--- src/rtl/alu_arbiter.sv ---
// alu_arbiter
// -----------
// Shares one externally instantiated, registered ALU between two requesters.
// Each requester offers operands and an opcode with a valid/ready handshake.
// One request is granted at a time (round-robin on contention), driven into
// the ALU for a single enabled cycle, and the ALU's registered result is
// returned on one response channel tagged with the requester id.
//
// Ports
//   clk                     system clock, all state on the rising edge
//   arst                    asynchronous active-high reset (also resets the ALU)
//   req0_valid/req1_valid   request present on port 0 / 1
//   req0_ready/req1_ready   request accepted this cycle (combinational, IDLE only)
//   req{0,1}_a, req{0,1}_b  operands, WIDTH bits
//   req{0,1}_op             opcode, OP_W bits
//   alu_a, alu_b, alu_op    registered ALU operands / opcode
//   alu_en                  ALU enable, one cycle per operation
//   alu_result              ALU registered result, 2*WIDTH bits
//   rsp_valid/rsp_ready     response handshake
//   rsp_id                  requester that issued the operation
//   rsp_data                captured ALU result
//   rsp_err                 opcode was outside 0..7
module alu_arbiter #(
  parameter int WIDTH = 4,
  parameter int OP_W  = 4
) (
  input  logic                 clk,
  input  logic                 arst,
  input  logic                 req0_valid,
  output logic                 req0_ready,
  input  logic [WIDTH-1:0]     req0_a,
  input  logic [WIDTH-1:0]     req0_b,
  input  logic [OP_W-1:0]      req0_op,
  input  logic                 req1_valid,
  output logic                 req1_ready,
  input  logic [WIDTH-1:0]     req1_a,
  input  logic [WIDTH-1:0]     req1_b,
  input  logic [OP_W-1:0]      req1_op,
  output logic [WIDTH-1:0]     alu_a,
  output logic [WIDTH-1:0]     alu_b,
  output logic [OP_W-1:0]      alu_op,
  output logic                 alu_en,
  input  logic [2*WIDTH-1:0]   alu_result,
  output logic                 rsp_valid,
  input  logic                 rsp_ready,
  output logic                 rsp_id,
  output logic [2*WIDTH-1:0]   rsp_data,
  output logic                 rsp_err
);

  localparam int RES_W = 2 * WIDTH;

  typedef enum logic [1:0] {
    IDLE = 2'd0,
    EXEC = 2'd1,
    CAPT = 2'd2,
    RESP = 2'd3
  } state_t;

  state_t              state_reg, state_next;
  logic                last_grant_reg;
  logic                winner_reg;
  logic                err_reg;
  logic [WIDTH-1:0]    alu_a_reg, alu_b_reg;
  logic [OP_W-1:0]     alu_op_reg;
  logic [RES_W-1:0]    rsp_data_reg;
  logic                rsp_id_reg;
  logic                rsp_err_reg;

  logic                any_valid;
  logic                win_sel;
  logic                accept;
  logic [1:0]          ready_vec;
  logic [WIDTH-1:0]    win_a, win_b;
  logic [OP_W-1:0]     win_op;
  logic                win_err;

  // Arbitration: a lone requester always wins; on contention the port that
  // did not win last time gets the grant.
  assign any_valid = req0_valid | req1_valid;
  assign win_sel   = (req0_valid && req1_valid) ? ~last_grant_reg : req1_valid;

  // Ready is held low while reset is asserted so every output reads zero
  // during reset, even though the IDLE state would otherwise allow a grant.
  assign accept = (state_reg == IDLE) && any_valid && !arst;

  genvar gi;
  generate
    for (gi = 0; gi < 2; gi++) begin : g_ready
      assign ready_vec[gi] = accept && (win_sel == 1'(gi));
    end
  endgenerate

  assign req0_ready = ready_vec[0];
  assign req1_ready = ready_vec[1];

  assign win_a   = win_sel ? req1_a  : req0_a;
  assign win_b   = win_sel ? req1_b  : req0_b;
  assign win_op  = win_sel ? req1_op : req0_op;
  // Opcodes 8 and above are flagged but still sent through the ALU.
  assign win_err = ({1'b0, win_op} >= (OP_W + 1)'(8));

  // Next-state and decoded outputs.
  always_comb begin
    state_next = state_reg;
    alu_en     = 1'b0;
    rsp_valid  = 1'b0;
    case (state_reg)
      IDLE: begin
        if (accept) state_next = EXEC;
      end
      EXEC: begin
        alu_en     = 1'b1;
        state_next = CAPT;
      end
      CAPT: begin
        state_next = RESP;
      end
      RESP: begin
        rsp_valid = 1'b1;
        if (rsp_ready) state_next = IDLE;
      end
      default: state_next = IDLE;
    endcase
  end

  always_ff @(posedge clk or posedge arst) begin
    if (arst) begin
      state_reg      <= IDLE;
      last_grant_reg <= 1'b1;
      winner_reg     <= 1'b0;
      err_reg        <= 1'b0;
      alu_a_reg      <= '0;
      alu_b_reg      <= '0;
      alu_op_reg     <= '0;
      rsp_data_reg   <= '0;
      rsp_id_reg     <= 1'b0;
      rsp_err_reg    <= 1'b0;
    end else begin
      state_reg <= state_next;
      // Operands are loaded only on accept and otherwise hold; alu_en is
      // the sole qualifier the ALU looks at.
      if (accept) begin
        alu_a_reg      <= win_a;
        alu_b_reg      <= win_b;
        alu_op_reg     <= win_op;
        last_grant_reg <= win_sel;
        winner_reg     <= win_sel;
        err_reg        <= win_err;
      end
      // The ALU registered its result on the EXEC edge, so it is stable here.
      if (state_reg == CAPT) begin
        rsp_data_reg <= alu_result;
        rsp_id_reg   <= winner_reg;
        rsp_err_reg  <= err_reg;
      end
    end
  end

  assign alu_a    = alu_a_reg;
  assign alu_b    = alu_b_reg;
  assign alu_op   = alu_op_reg;
  assign rsp_data = rsp_data_reg;
  assign rsp_id   = rsp_id_reg;
  assign rsp_err  = rsp_err_reg;

endmodule
--- config.mk ---
export PLATFORM = ihp-sg13g2
export DESIGN_NAME = alu_arbiter
export DESIGN_NICKNAME = d
export VERILOG_FILES = /design/src/rtl/alu_arbiter.sv
export SDC_FILE = /design/constraint.sdc
export NUM_CORES = 1
export LEC_CHECK = 0
export ABC_AREA = 1
export BUFFER_PORTS_ARGS = -buffer_cell sg13g2_buf_2
export CORE_UTILIZATION = 51
export CTS_CLUSTER_DIAMETER = 40
export DETAILED_ROUTE_END_ITERATION = 8
export HOLD_SLACK_MARGIN = 0.02
export PLACE_DENSITY = 0.86
export SLEW_MARGIN = 20
export SYNTH_ARGS = -nofsm -noshare
export SYNTH_HDL_FRONTEND = slang
export SYNTH_SLANG_ARGS = --single-unit
--- constraint.sdc ---
create_clock -name clk -period 2.4 [get_ports clk]
set_input_delay 0.36 -clock clk [delete_from_list [all_inputs] [get_ports clk]]
set_output_delay 0.36 -clock clk [all_outputs]
set_load 0.01 [all_outputs]
--- ihp-sg13g2_excerpts/config.mk ---
# Some lines of ihp-sg13g2/config.mk
# A value set with ?= is a default, which the design's own settings replace.
export DONT_USE_CELLS += \
sg13g2_lgcp_1 \
sg13g2_sighold \
sg13g2_slgcp_1 \
sg13g2_dfrbp_2
export CORE_MARGIN ?= 17.5
export PLACE_DENSITY ?= 0.65
export MIN_ROUTING_LAYER    ?= Metal2
export MAX_ROUTING_LAYER    ?= Metal5
--- ihp-sg13g2_excerpts/tech.lef ---
# Some lines of ihp-sg13g2/lef/sg13g2_tech.lef
LAYER Metal2
  TYPE ROUTING ;
  DIRECTION VERTICAL ;
  PITCH 0.48 ;
  WIDTH 0.20 ;
END Metal2
LAYER Metal3
  TYPE ROUTING ;
  DIRECTION HORIZONTAL ;
  PITCH 0.42 ;
  WIDTH 0.20 ;
END Metal3
LAYER Metal4
  TYPE ROUTING ;
  DIRECTION VERTICAL ;
  PITCH 0.48 ;
  WIDTH 0.20 ;
END Metal4
LAYER Metal5
  TYPE ROUTING ;
  DIRECTION HORIZONTAL ;
  PITCH 0.42 ;
  WIDTH 0.20 ;
END Metal5
# Some lines of ihp-sg13g2/lef/sg13g2_stdcell.lef
SITE CoreSite
  CLASS CORE ;
  SIZE 0.48 BY 3.78 ;
END CoreSite
--- ihp-sg13g2_excerpts/setRC.tcl ---
# Some lines of ihp-sg13g2/setRC.tcl
# kohm/um and pF/um, for estimates until the routed wires are extracted.
set_layer_rc -layer Metal2 -resistance 2.53519E-03 -capacitance 1.69121E-04
set_layer_rc -layer Metal3 -resistance 1.54329E-03 -capacitance 1.82832E-04
set_layer_rc -layer Metal4 -resistance 6.31424E-04 -capacitance 1.66454E-04
set_layer_rc -layer Metal5 -resistance 6.84051E-04 -capacitance 8.57431E-05
set_wire_rc -signal -resistance 2.07259E-03 -capacitance 1.73072E-04
set_wire_rc -clock -resistance 2.48603E-03 -capacitance 1.44812E-04
--- ihp-sg13g2_excerpts/cells.lib ---
/* Parts of the Liberty data used for synthesis and timing (excerpt, values as in the source).
   Cells: for some kinds of gate, the type with the most instances after synthesis (run 1). Some
   cells of the worst setup path after synthesis (run 1) are included. Delay tables are given for
   some arcs of that path, cut to the rows and columns near its slews and loads. Further tables are
   examples, with their first few index points only. Everything else is left out. */
/* ihp-sg13g2/lib/sg13g2_stdcell_typ_1p20V_25C.lib */
library (sg13g2_stdcell_typ_1p20V_25C) {
  delay_model : table_lookup;
  capacitive_load_unit (1,pf);
  leakage_power_unit : "1pW";
  time_unit : "1ns";
  voltage_unit : "1V";
  nom_temperature : 25;
  nom_voltage : 1.2;
  operating_conditions (sg13g2_stdcell_typ_1p20V_25C) {
    process : 1;
    temperature : 25;
    voltage : 1.2;
  }
  power_lut_template (POWER_7x7ds1) {
    variable_1 : input_transition_time;
    variable_2 : total_output_net_capacitance;
  }
  lu_table_template (TIMING_DELAY_7x7ds1) {
    variable_1 : input_net_transition;
    variable_2 : total_output_net_capacitance;
  }
  power_lut_template (passive_POWER_7x1ds1) {
    variable_1 : input_transition_time;
  }
  cell (sg13g2_dfrbpq_1) {
    area : 48.9888;
    cell_leakage_power : 510.516;
    pin (Q) {
      direction : "output";
      function : "IQ";
    }
    pin (CLK) {
      direction : "input";
      capacitance : 0.00276968;
      internal_power () {
        rise_power (passive_POWER_7x1ds1) {
          index_1 ("0.0186, 0.0966");
          values ( \
            "0.0110468, 0.0106605" \
          );
        }
      }
    }
    pin (D) {
      direction : "input";
      capacitance : 0.00141962;
    }
    pin (RESET_B) {
      direction : "input";
      capacitance : 0.00508666;
    }
    ff (IQ,IQN) {
      clear : "RESET_B'";
      clocked_on : "CLK";
      next_state : "D";
    }
  }
  cell (sg13g2_inv_1) {
    area : 5.4432;
    pin (Y) {
      direction : "output";
      function : "!(A)";
      timing () {
        related_pin : "A";
        timing_sense : negative_unate;
        timing_type : combinational;
        cell_rise (TIMING_DELAY_7x7ds1) {
          index_1 ("0.0186, 0.0966, 0.174");
          index_2 ("0.001, 0.0234");
          values ( \
            "0.0205647, 0.0848969", \
            "0.0398334, 0.127379", \
            "0.0494593, 0.16103" \
          );
        }
      }
    }
    pin (A) {
      direction : "input";
      capacitance : 0.00286745;
    }
  }
  cell (sg13g2_mux2_1) {
    area : 18.144;
    cell_leakage_power : 246.339;
    pin (X) {
      direction : "output";
      function : "(!S*A0)+(S*A1)";
    }
    pin (A0) {
      direction : "input";
      capacitance : 0.00278055;
    }
    pin (A1) {
      direction : "input";
      capacitance : 0.00288461;
    }
    pin (S) {
      direction : "input";
      capacitance : 0.00505031;
    }
  }
  cell (sg13g2_nand2_1) {
    area : 7.2576;
    cell_leakage_power : 81.2456;
    pin (Y) {
      direction : "output";
      function : "!(A*B)";
      internal_power () {
        related_pin : "B";
        rise_power (POWER_7x7ds1) {
          index_1 ("0.0186, 0.0966");
          index_2 ("0.001, 0.0234");
          values ( \
            "0.00191815, 0.00206323", \
            "0.00176814, 0.00192937" \
          );
        }
      }
    }
    pin (A) {
      direction : "input";
      capacitance : 0.00288593;
    }
    pin (B) {
      direction : "input";
      capacitance : 0.00297812;
    }
  }
  cell (sg13g2_nand2b_1) {
    area : 9.072;
    pin (Y) {
      direction : "output";
      function : "!(!A_N*B)";
      timing () {
        related_pin : "B";
        timing_sense : negative_unate;
        timing_type : combinational;
        cell_fall (TIMING_DELAY_7x7ds1) {
          index_1 ("0.0966, 0.174, 0.3294");
          index_2 ("0.001, 0.0234");
          values ( \
            "0.0611691, 0.167966", \
            "0.0754259, 0.198831", \
            "0.0940075, 0.24977" \
          );
        }
      }
    }
    pin (A_N) {
      direction : "input";
      capacitance : 0.00224218;
    }
    pin (B) {
      direction : "input";
      capacitance : 0.00302537;
    }
  }
  cell (sg13g2_nor2_1) {
    area : 7.2576;
    pin (Y) {
      direction : "output";
      function : "!(A+B)";
      timing () {
        related_pin : "A";
        timing_sense : negative_unate;
        timing_type : combinational;
        cell_fall (TIMING_DELAY_7x7ds1) {
          index_1 ("0.0186, 0.0966, 0.174");
          index_2 ("0.001, 0.0234");
          values ( \
            "0.025147, 0.0766595", \
            "0.0514367, 0.123247", \
            "0.0665129, 0.158645" \
          );
        }
      }
    }
    pin (A) {
      direction : "input";
      capacitance : 0.00304068;
    }
    pin (B) {
      direction : "input";
      capacitance : 0.00291906;
    }
  }
  cell (sg13g2_nor3_2) {
    area : 16.3296;
    pin (Y) {
      direction : "output";
      function : "!(A+B+C)";
      timing () {
        related_pin : "B";
        timing_sense : negative_unate;
        timing_type : combinational;
        cell_rise (TIMING_DELAY_7x7ds1) {
          index_1 ("0.0186, 0.0966");
          index_2 ("0.001, 0.0468");
          values ( \
            "0.0646975, 0.269395", \
            "0.0892436, 0.298488" \
          );
        }
      }
    }
    pin (A) {
      direction : "input";
      capacitance : 0.00575969;
    }
    pin (B) {
      direction : "input";
      capacitance : 0.0057518;
    }
    pin (C) {
      direction : "input";
      capacitance : 0.00557185;
    }
  }
}
Word-level counts from Yosys, hierarchy flattened
Index checks and enable logic that the tools add are counted.
Widths: inputs -> output; s select.
{"block": "totals", "elab_cells": 36, "out_inout_bits": 26, "register_bits": 27, "in_bits": 37}
{"block": "classes", "n_reduce_logical": 8, "n_bitwise": 3, "n_eq_ne": 5, "order_cmp": 1, "mux": 9}
{"operator": "$mux 4", "count": 3}
{"operator": "$pmux 2 s4", "count": 1}
{"operator": "$logic_and 1x1->1", "count": 5}
{"operator": "$eq 2x2->1 const B", "count": 2}
{"operator": "$ge 4x4->1 const B", "count": 1}
{"operator": "$mux 2", "count": 2}
{"operator": "$ne 2x2->1 const B", "count": 2}
{"operator": "$mux 1", "count": 3}
{"operator": "$eq 2x1->1 const B", "count": 1}
{"operator": "$logic_not 2->1", "count": 1}
{"operator": "$not 1->1", "count": 2}
{"operator": "$reduce_and 2->1", "count": 1}
{"operator": "$logic_not 1->1", "count": 1}
{"operator": "$or 1x1->1", "count": 1}

Logic depth before layout (Yosys ltp)
Gate-level depths: netlist (run 1).
{"block": "logic_depth", "depth_word": 5, "mapped_depth": 8, "depth_no_buf": 7}

Least setup slack after synthesis (run 1)
OpenSTA, ideal clock, no wires.
{"block": "synth_timing", "path_type": "input to output", "from": "input port req0_valid", "to": "output port req1_ready", "t_arrival_ps": 820, "slack_ps": 1220, "required_time_ps": 2040, "n_path_buf": 0, "cell_stages": 4, "path_cell_list": "nor2_1 nor3_2 nand2b_1 inv_1"}
{"block": "synth_via", "elab_chain_cells": 4, "elab_cells_between_ends": 6}
{"element": "start, declared", "line_no": "29", "source": "input logic req0_valid,"}
{"element": "$or 1x1->1", "line_no": "80", "source": "assign any_valid = req0_valid | req1_valid;"}
{"element": "$logic_and 1x1->1 (2 in series)", "line_no": "85", "source": "assign accept = (state_reg == IDLE) && any_valid && !arst;"}
{"element": "$logic_and 1x1->1 (*)", "line_no": "90", "source": "assign ready_vec[gi] = accept && (win_sel == 1'(gi));"}
{"element": "end, declared", "line_no": "35", "source": "output logic req1_ready,"}
Mark *: on every way between the ends. The rest lies on a longest branch, timed or not.

Final worst setup path (run 1)
{"block": "layout_timing", "from": "register last_grant_reg", "to": "output port req0_ready"}
{"block": "layout_via", "elab_chain_cells": 4}
{"element": "start, declared", "line_no": "61", "source": "logic last_grant_reg;"}
{"element": "start signal, assigned", "line_no": "147", "source": "last_grant_reg <= win_sel;"}
{"element": "$not 1->1", "line_no": "81", "source": "assign win_sel = (req0_valid && req1_valid) ? ~last_grant_reg : req1_valid;"}
{"element": "$mux 1", "line_no": "81"}
{"element": "$not 1->1", "line_no": "90"}
{"element": "$logic_and 1x1->1", "line_no": "90"}
{"element": "end, declared", "line_no": "30", "source": "output logic req0_ready,"}
No other way between the ends.

The excerpt's cells in the synthesized netlist (run 1)
{"cell": "nand2_1", "count": 66, "total_area_um2": 479.0}
{"cell": "dfrbpq_1", "count": 26, "total_area_um2": 1273.7}
{"cell": "mux2_1", "count": 9, "total_area_um2": 163.3}
{"cell": "inv_1", "count": 6, "total_area_um2": 32.7}
{"cell": "nand2b_1", "count": 3, "total_area_um2": 27.2}
{"cell": "nor2_1", "count": 2, "total_area_um2": 14.5}
{"cell": "nor3_2", "count": 1, "total_area_um2": 16.3}
{"cell": "other types (8)", "count": 27, "total_area_um2": 277.6}
{"cell": "all cells", "count": 140, "total_area_um2": 2284.3}

Worst setup path after synthesis (run 1), arc by arc
OpenSTA, ideal clock, no wires.
{"block": "synth_launch", "path_type": "input to output", "input_arrival_ns": 0.3600}
{"cell": "nor2_1", "arc": "A to Y", "edges": "rise to fall", "input_slew_ns": 0.0000, "output_load_pF": 0.0086, "cell_delay_ns": 0.0347}
{"cell": "nor3_2", "arc": "B to Y", "edges": "fall to rise", "input_slew_ns": 0.0333, "output_load_pF": 0.0386, "cell_delay_ns": 0.2380}
{"cell": "nand2b_1", "arc": "B to Y", "edges": "rise to fall", "input_slew_ns": 0.2726, "output_load_pF": 0.0059, "cell_delay_ns": 0.1189}
{"cell": "inv_1", "arc": "A to Y", "edges": "fall to rise", "input_slew_ns": 0.0778, "output_load_pF": 0.0100, "cell_delay_ns": 0.0681}
{"block": "synth_path_end", "t_arrival_ns": 0.8197, "required_time_ns": 2.0400, "slack_ns": 1.2203}

==> metrics.txt, run 1 <==
status finished, final reports clean; pin count of the biggest net entering global routing 9; worst rel slew slack approximately nine tenths; vias per cell 5.13; Placement Rows 17; Clk pin slew, worst setup/hold paths roughly 0.070 ns; DRC 0; first-pass GRT wire length 7590 um; vias in the first global route around 1,200; min cycle time layout between 1.5 and 2 ns; period utilisation layout about 64%; maximum VDD drop 0.0121 V; total CTS buffers 5; Worst-Skew Late Latency 0.21 ns; core area around 4300 sq um; share of post-route cells with drive strength above 1 between 30% and 40%; Startpoint Class flop; DRT Wirelength approximately 4900 um; Power Total ~1.6 mW; Initial Utilization between 50% and 60%; grt total ovfl 0; # diodes 0; Crit path required time 2.04 ns; Slew Limit Fails 0; Post-Layout Inst Area 2890 sq um; Synth Register Bits 26; Pleak 100 nW; All-Layer GR Usage under 10%; die height roughly 100 um; post-synthesis compound-gate area fraction roughly 1.2%; Final Hold Slack between 0.3 and 0.4 ns; max reg flops 8; post-DP HPWL 4140 um; Critical Path End Type output port; Worst Hold Class flop to flop; Post-CTS Setup Bufs 0; Vias 1,088; initial antenna violation count 0; Area Overhead vs Synth 26.5%; setup violators final 0; Hold Fails Final Rpt 0; largest family of logic cells by synthesized area simple AND/OR/NAND/NOR gates; worst-path fanout max 8; post-route ant nets 0; syn_area_per_cell around 16 sq um; XOR/XNOR Fraction of Synth Area 0%; Yosys top cell by area dfrbpq_1; fmax 656 MHz; Die X around 100 um; TritonRoute pass-1 iters 4; htree depth 2; n_taps 0; Synth cell types 15; Fin Clk Skew 0.0109 ns; worst-margin pin slew 0.224 ns; # IOs 63; DP Area 2830 sq um; post-synthesis mux area share ~7.1%; Mapped Nets 177; synth warn 1; Resize count post-CTS 0; gpl congestion about 0.58; RSZ-0062 raised after global routing false; final cell count without fillers approximately 210; CP arrival 1.17 ns; # Max-Cap Violations 0; fraction of the mapped netlist area in simple logic gates between 20 and 30%; DIE AREA 10,400 sq um; cell area after synthesis 2280 sq um; Hold Buf Count CTS 0; Post-Syn Instances 140; setup TNS after final layout 0 ns; WL per Instance around 23 um; post-placement cell count 205; register area share after synthesis 55.8%; Port Buffer Count 62; CTS tree built; CTS sink cnt 26; initial detailed-routing violation count 56; Layout Nets between 200 and 250; Crit Path Category flop to output port; max-fanout violation count 0; power density cells 538 nW/um^2; CTS max path bufs 2; root buf cell buf_2; Synth top area share approximately 56%; largest cells by area after synthesis dfrbpq_1 (56%), nand2_1 (21%), mux2_1 (7.1%)
-- logic make-up after synthesis --
kind of cell           count (synthesis)
multiplexers                           9
buffers and inverters                 15
AND/OR/NAND/NOR                       87
AO/OA/AOI/OAI                          3
flip-flops                            26
-- worst max-delay path: stages (launching register included) --
cell and delay [ns]:
dfrbpq_1 0.19, inv_1 0.05, nand2_1 0.14, nand2_1 0.16
buf_1 0.19, nand2_1 0.10, inv_1 0.05, buf_2 0.08
-- final timing paths --
| kind | startpoint | end | slack (ns) | depth (start not counted) |
|---|---|---|---|---|
| worst min register to register | alu_b[3] | alu_b[3] | 0.31 | 2 |
| worst max register to register | state_reg[0] | alu_a[3] | 1.29 | 7 |
| min in group asynchronous | arst | state_reg[0] | 0.44 | 2 |
| worst max-delay path | last_grant_reg | req0_ready | 0.87 | 7 |
| worst min-delay path | alu_b[3] | alu_b[3] | 0.31 | 2 |
| max in group asynchronous | arst | rsp_data[7] | 1.39 | 4 |
-- cell usage after synthesis --
| cell | count |
|---|---|
| nand2_1 | 66 |
| dfrbpq_1 | 26 |
| nand3_1 | 12 |
| mux2_1 | 9 |
| inv_1 | 6 |
| buf_1 | 4 |
| nand2b_1 | 3 |
| o21ai_1 | 3 |
| buf_8 | 2 |
| inv_4 | 2 |
| nand3b_1 | 2 |
| nor2_1 | 2 |
| buf_2 | 1 |
| nor3_1 | 1 |
| nor3_2 | 1 |
-- layout by cell type (no fill, tap or decap), drive strengths merged --
cell,n
nand3,12
nand3b,2
nand2,66
nor2,2
inv,10
o21ai,3
nand2b,3
mux2,9
nor3,2
buf,77
dfrbpq,26
-- power by group --
| part | internal (mW) | switching [mW] |
|---|---|---|
| registers | 0.863 | 0.0696 |
| clock network | 0.0444 | 0.0853 |
| logic | 0.249 | 0.244 |
-- through the flow --
| stage | utilization, % | worst slack (ns) |
|---|---|---|
| final | 67.9 | 0.875 |
| after global routing | 67.9 | 0.738 |
| after CTS | 67.9 | 0.872 |
| after detailed placement | 66.6 | 0.908 |
| after global placement | 66.6 | 0.984 |
| after floorplan | - | 1.22 |
-- per-layer routing --
metal   vias to the layer above  wire [um]  part of all wire [%]  track usage [%]
Metal1                      603          -                     -                -
Metal3                       16       2150                    44             10.2
Metal5                        -          0                     0                0
Metal4                        0         83                   1.7                0
Metal2                      469       2700                    55             17.9
-- final cells by class --
class / instances / area, sq um
clock buffers: 5 / 45.4
clock inverters: 2 / 10.9
fillers: 222 / 1370
inverters: 8 / 54.4
multi-input cells: 99 / 871
flip-flops and latches: 26 / 1270
repair buffers: 72 / 635
Power figures use the tool's default switching activity.
==> inputs of run 2 (changes only) <==
- ABC_AREA: 1 -> 0
- CORE_UTILIZATION: 51 -> 47
- PLACE_DENSITY: 0.86 -> 0.81
- clock period: 2.4 -> 1.47 ns (I/O delays scaled with it)
==> run 2 against run 1 <==
  * Sequential power increased by 68%
  * Worst hold slack got worse by 0.10 ns
  * Non-clock buffer count fell by 3
  * Total power is 68% higher
==> metrics.txt, run 2 <==
fmax approximately 770 MHz; Clk pin slew, worst setup/hold paths 0.08 ns; Slew Limit Fails 0; DP Area 2700 sq um; Layout Nets 193; vias in the first global route 964; Worst Hold Class input port to flop; # IOs 63; largest cells by area after synthesis dfrbpq_1 (59%), mux2_1 (28%), buf_16 (2.1%); post-route ant nets 0; CTS tree built; CTS max path bufs 2; Fin Clk Skew 0.00612 ns; ys flop type dfrbpq_1; status finished, final reports clean; Worst-Skew Late Latency 0.20 ns; Synth Register Bits 26; pin count of the biggest net entering global routing 9; worst-path fanout max 7; n_taps 0; Synth cell types 20; Die X 103 um; worst-margin pin slew ~0.43 ns; Hold Fails Final Rpt 0; root buf cell buf_2; post-placement cell count ~150; total CTS buffers 5; Post-Syn Instances between 80 and 90; # diodes 0; Post-CTS Setup Bufs 0; synth cell count leaders mux2_1 (34), dfrbpq_1 (26), nand2_1 (3), nor2b_1 (3); CP arrival 1.08 ns; vias per cell 5.16; power density cells 945 nW/um^2; # Max-Cap Violations 0; Hold Buf Count CTS 0; Mapped Nets roughly 120; period utilisation layout between 80 and 90%; DRT Wirelength 4330 um; initial antenna violation count 0; Port Buffer Count 62; Placement Rows 17; DRC 0; Crit path required time 1.25 ns; grt total ovfl 0; Area Overhead vs Synth 27.1%; gpl congestion 0.527; share of post-route cells with drive strength above 1 46.8%; die height 103 um; Power Total 2.61 mW; Vias about 810; Resize count post-CTS 0; maximum VDD drop 0.00725 V; final cell count without fillers 156; TritonRoute pass-1 iters 3; Final Hold Slack 0.208 ns; syn_area_per_cell 25.6 sq um; post-DP HPWL 3590 um; All-Layer GR Usage 6.05%; Top delay family on crit path compound AO/OA/AOI/OAI gates; max reg flops 8; setup TNS after final layout 0 ns; register area share after synthesis 58.6%; first-pass GRT wire length 6770 um; Pleak 119 nW; Startpoint Class flop; Critical Path End Type output port; core area 4350 sq um; RSZ-0062 raised after global routing false; min cycle time layout between 1 and 1.5 ns; initial detailed-routing violation count 46; Initial Utilization 49.9%; worst rel slew slack 82.8%; commonest non-fill, non-tap cell in the layout buf_2; synth warn 1; DIE AREA 10,600 sq um; max-fanout violation count 0; delay of the slowest critical-path stage 0.36 ns; CP Buf/Inv Count 1; Crit Path Category flop to output port; commonest non-fill, non-tap cells in the layout buf_2 (68), mux2_1 (34), dfrbpq_1 (26), buf_1 (5), inv_1 (4); Post-Layout Inst Area 2760 sq um; WL per Instance 27.8 um; CTS sink cnt 26; htree depth 2; Yosys top cell by area dfrbpq_1; CP max-delay cell o21ai_1; cell area after synthesis 2170 sq um; Synth top area share 58.6%; setup violators final 0; leading cell type by number of instances after synthesis mux2_1; worst-path cell chain o21ai_1 -> nor2b_1 -> buf_2
==> run 2: cell types whose count changed after synthesis, moves of 3 or more <==
cell	before	now
nor2b_1	0	3
buf_1	4	1
nand3_1	12	0
inv_1	6	2
mux2_1	9	34
nand2_1	66	3
nand2b_1	3	0
==> run 2: cell type report <==
class | instances | area [sq um]
Multi-Input combinational cell | 51 | 780
Fill cell | 223 | 1590
Inverter | 3 | 18.1
Clock inverter | 2 | 10.9
Timing Repair Buffer | 69 | 631
Clock buffer | 5 | 45.4
Sequential cell | 26 | 1270
==> run 2: path summary, 6_finish.rpt <==
path	from	end	slack, ns	cells past startpoint
max	last_grant_reg	req0_ready	0.17	3
min	alu_result[5]	rsp_data[5]	0.21	2
max reg2reg	last_grant_reg	err_reg	0.31	4
min reg2reg	last_grant_reg	last_grant_reg	0.32	2
max in group asynchronous	arst	rsp_data[1]	0.79	3
min in group asynchronous	arst	alu_a[1]	0.39	2
==> run 2: kinds of logic (layout without fill, tap and decap cells) <==
group	after synthesis	after routing	share of synthesized area, %
AO/OA/AOI/OAI	4	4	2.01
flip-flops	26	26	58.6
AND/OR/NAND/NOR	13	13	5.51
multiplexers	34	34	28.4
buffers and inverters	8	79	5.43
==> run 2: per-layer routing <==
layer	routed length (um)	global-route usage, %	vias to the layer above
Metal1	-	-	454
Metal3	1950	9.41	0
Metal2	2380	15.6	351
Metal5	0	0	-
Metal4	0	0	0
==> run 2: where the power goes <==
group	total, mW	internal, mW	switching (mW)
registers	1.57	1.44	0.130
clock network	0.210	0.0725	0.138
logic	0.830	0.507	0.323
total	2.61	2.02	0.591
==> run 2: metrics by stage <==
| step | worst slack [ns] | utilization (%) |
|---|---|---|
| final | 0.174 | 63.5 |
| after global routing | 0.0559 | 63.5 |
| after CTS | 0.177 | 63.5 |
| after detailed placement | 0.233 | 62.2 |
| after global placement | 0.256 | 62.2 |
| after floorplan | 0.571 | - |
==> inputs of run 3 (changes only) <==
- ABC_AREA: 0 -> 1
- CORE_UTILIZATION: 47 -> 48
==> run 3 against run 2 <==
  * Total power decreased by 2.8%
  * Worst setup slack improved by 0.021 ns
  * First-iteration DRC count is 33% higher
  * Clock skew increased by 0.0020 ns
  * Final cell count is 37% higher
  * Largest power group unchanged
==> metrics.txt, run 3 (synthesized netlist as in run 1, its figures left out) <==
commonest non-fill, non-tap cell in the layout buf_2; Critical Path End Type output port; worst-path cell chain inv_1 -> nand2_1 -> nand2_1 -> nand2b_1 -> inv_1 -> buf_2; delay of the slowest critical-path stage about 0.21 ns; TritonRoute pass-1 iters 4; Initial Utilization 51.8%; DRC 0; vias in the first global route approximately 1,200; root buf cell buf_2; r2r endpoint alu_b[0]; Worst-Skew Late Latency 0.21 ns; post-DP HPWL between 4000 and 5000 um; setup violators final 0; vias per cell 5.26; DP Area 2840 sq um; WL per Instance around 23 um; CTS tree built; power density cells about 870 nW/um^2; period utilisation layout 86.7%; hold path start alu_result[6]; grt total ovfl 0; min cycle time layout roughly 1.3 ns; Resize count post-CTS 0; total CTS buffers 5; pin count of the biggest net entering global routing 9; status finished, final reports clean; # IOs between 60 and 70; core area 4410 sq um; All-Layer GR Usage 6.53%; setup TNS after final layout 0 ns; CTS sink cnt 26; fmax 785 MHz; commonest non-fill, non-tap cells in the layout buf_2 (67), nand2_1 (66), dfrbpq_1 (26), nand3_1 (12), buf_1 (11); Fin Clk Skew 0.00815 ns; Port Buffer Count slightly above 60; max-fanout violation count 0; Post-CTS Setup Bufs 0; Clk pin slew, worst setup/hold paths ~0.080 ns; max reg flops 8; Startpoint Class flop; post-route ant nets 0; Hold Path Sink rsp_data[6]; Placement Rows 17; reg-to-reg slack, setup 0.37 ns; Crit path required time around 1.3 ns; Area Overhead vs Synth 26.8%; share of post-route cells with drive strength above 1 32.9%; gpl congestion ~0.63; Crit Path Category flop to output port; worst-path fanout max 8; n_taps 0; Metal3 wire length 2590 um; first-pass GRT wire length 7520 um; DRT Wirelength a little under 5000 um; CP max-delay cell nand2_1; # Max-Cap Violations 0; Layout Nets 250; Power Total 2.53 mW; maximum VDD drop around 0.0058 V; Max Used Layer Metal4; CP arrival 1.05 ns; worst r2r src last_grant_reg; htree depth 2; Hold Fails Final Rpt 0; Pleak roughly 110 nW; initial antenna violation count 0; Metal4 Wirelength 31 um; Vias 1,121; die height ~100 um; Die X around 100 um; cell count of the worst reg-to-reg path 8; Post-Layout Inst Area between 2000 and 3000 sq um; Metal2 wire length 2250 um; DIE AREA 10,800 sq um; RSZ-0062 raised after global routing false; initial detailed-routing violation count roughly 60; worst rel slew slack 90.1%; Worst Hold Class input port to flop; Hold Path Stages 2; Slew Limit Fails 0; worst-margin pin slew 0.247 ns; CTS max path bufs 2; # diodes 0; Hold Buf Count CTS 0
-- run 3: cell count changes in the layout (fill, tap and decap cells not counted), sizes merged, moves of 4 or more --
cell,change
nand2,+62
buf,+4
mux2,-25
nand3,+12
inv,+5
-- run 3: power by group --
group	total (mW)	switching, mW	internal (mW)
registers	1.52	0.112	1.41
clock network	0.214	0.141	0.0725
logic	0.800	0.393	0.407
-- run 3: critical path: cells and delay by family, from the launching register on --
family / cells / cell delay, ns
DFF: 1 / 0.20
and+or+nand+nor: 3 / 0.47
buffers and inverters: 3 / 0.19
-- run 3: metal layers --
layer,vias to the layer above,global-route usage (%)
Metal1,603,-
Metal2,508,15.1
Metal3,10,11.4
Metal4,0,0
Metal5,-,0
-- run 3: through the flow --
stage | instances | hold slack (ns) | worst slack, ns | utilization [%]
2_1_floorplan | 140 | 0.278 | 0.562 | -
3_3_place_gp | 206 | 0.278 | 0.339 | 64.4
3_5_place_dp | 206 | 0.283 | 0.278 | 64.4
4_1_cts | 213 | 0.198 | 0.160 | 65.7
5_1_grt | 213 | 0.167 | 0.0292 | 65.7
6_report | 213 | 0.206 | 0.196 | 65.7
-- run 3: cell type report --
cell class	instances	area, sq um
Clock buffer	5	45.4
Multi-Input combinational cell	99	871
Fill cell	231	1510
Sequential cell	26	1270
Clock inverter	2	10.9
Inverter	8	54.4
Timing Repair Buffer	73	642
-- run 3: how the worst max path moves through the flow --
stage,from,endpoint,slack [ns]
after global routing,last_grant_reg,req0_ready,0.03
after CTS,last_grant_reg,req1_ready,0.16
final,last_grant_reg,req1_ready,0.20
after floorplan,state_reg[0],req1_ready,0.56
after detailed placement,req1_valid,req1_ready,0.28
after global placement,req1_valid,req1_ready,0.34
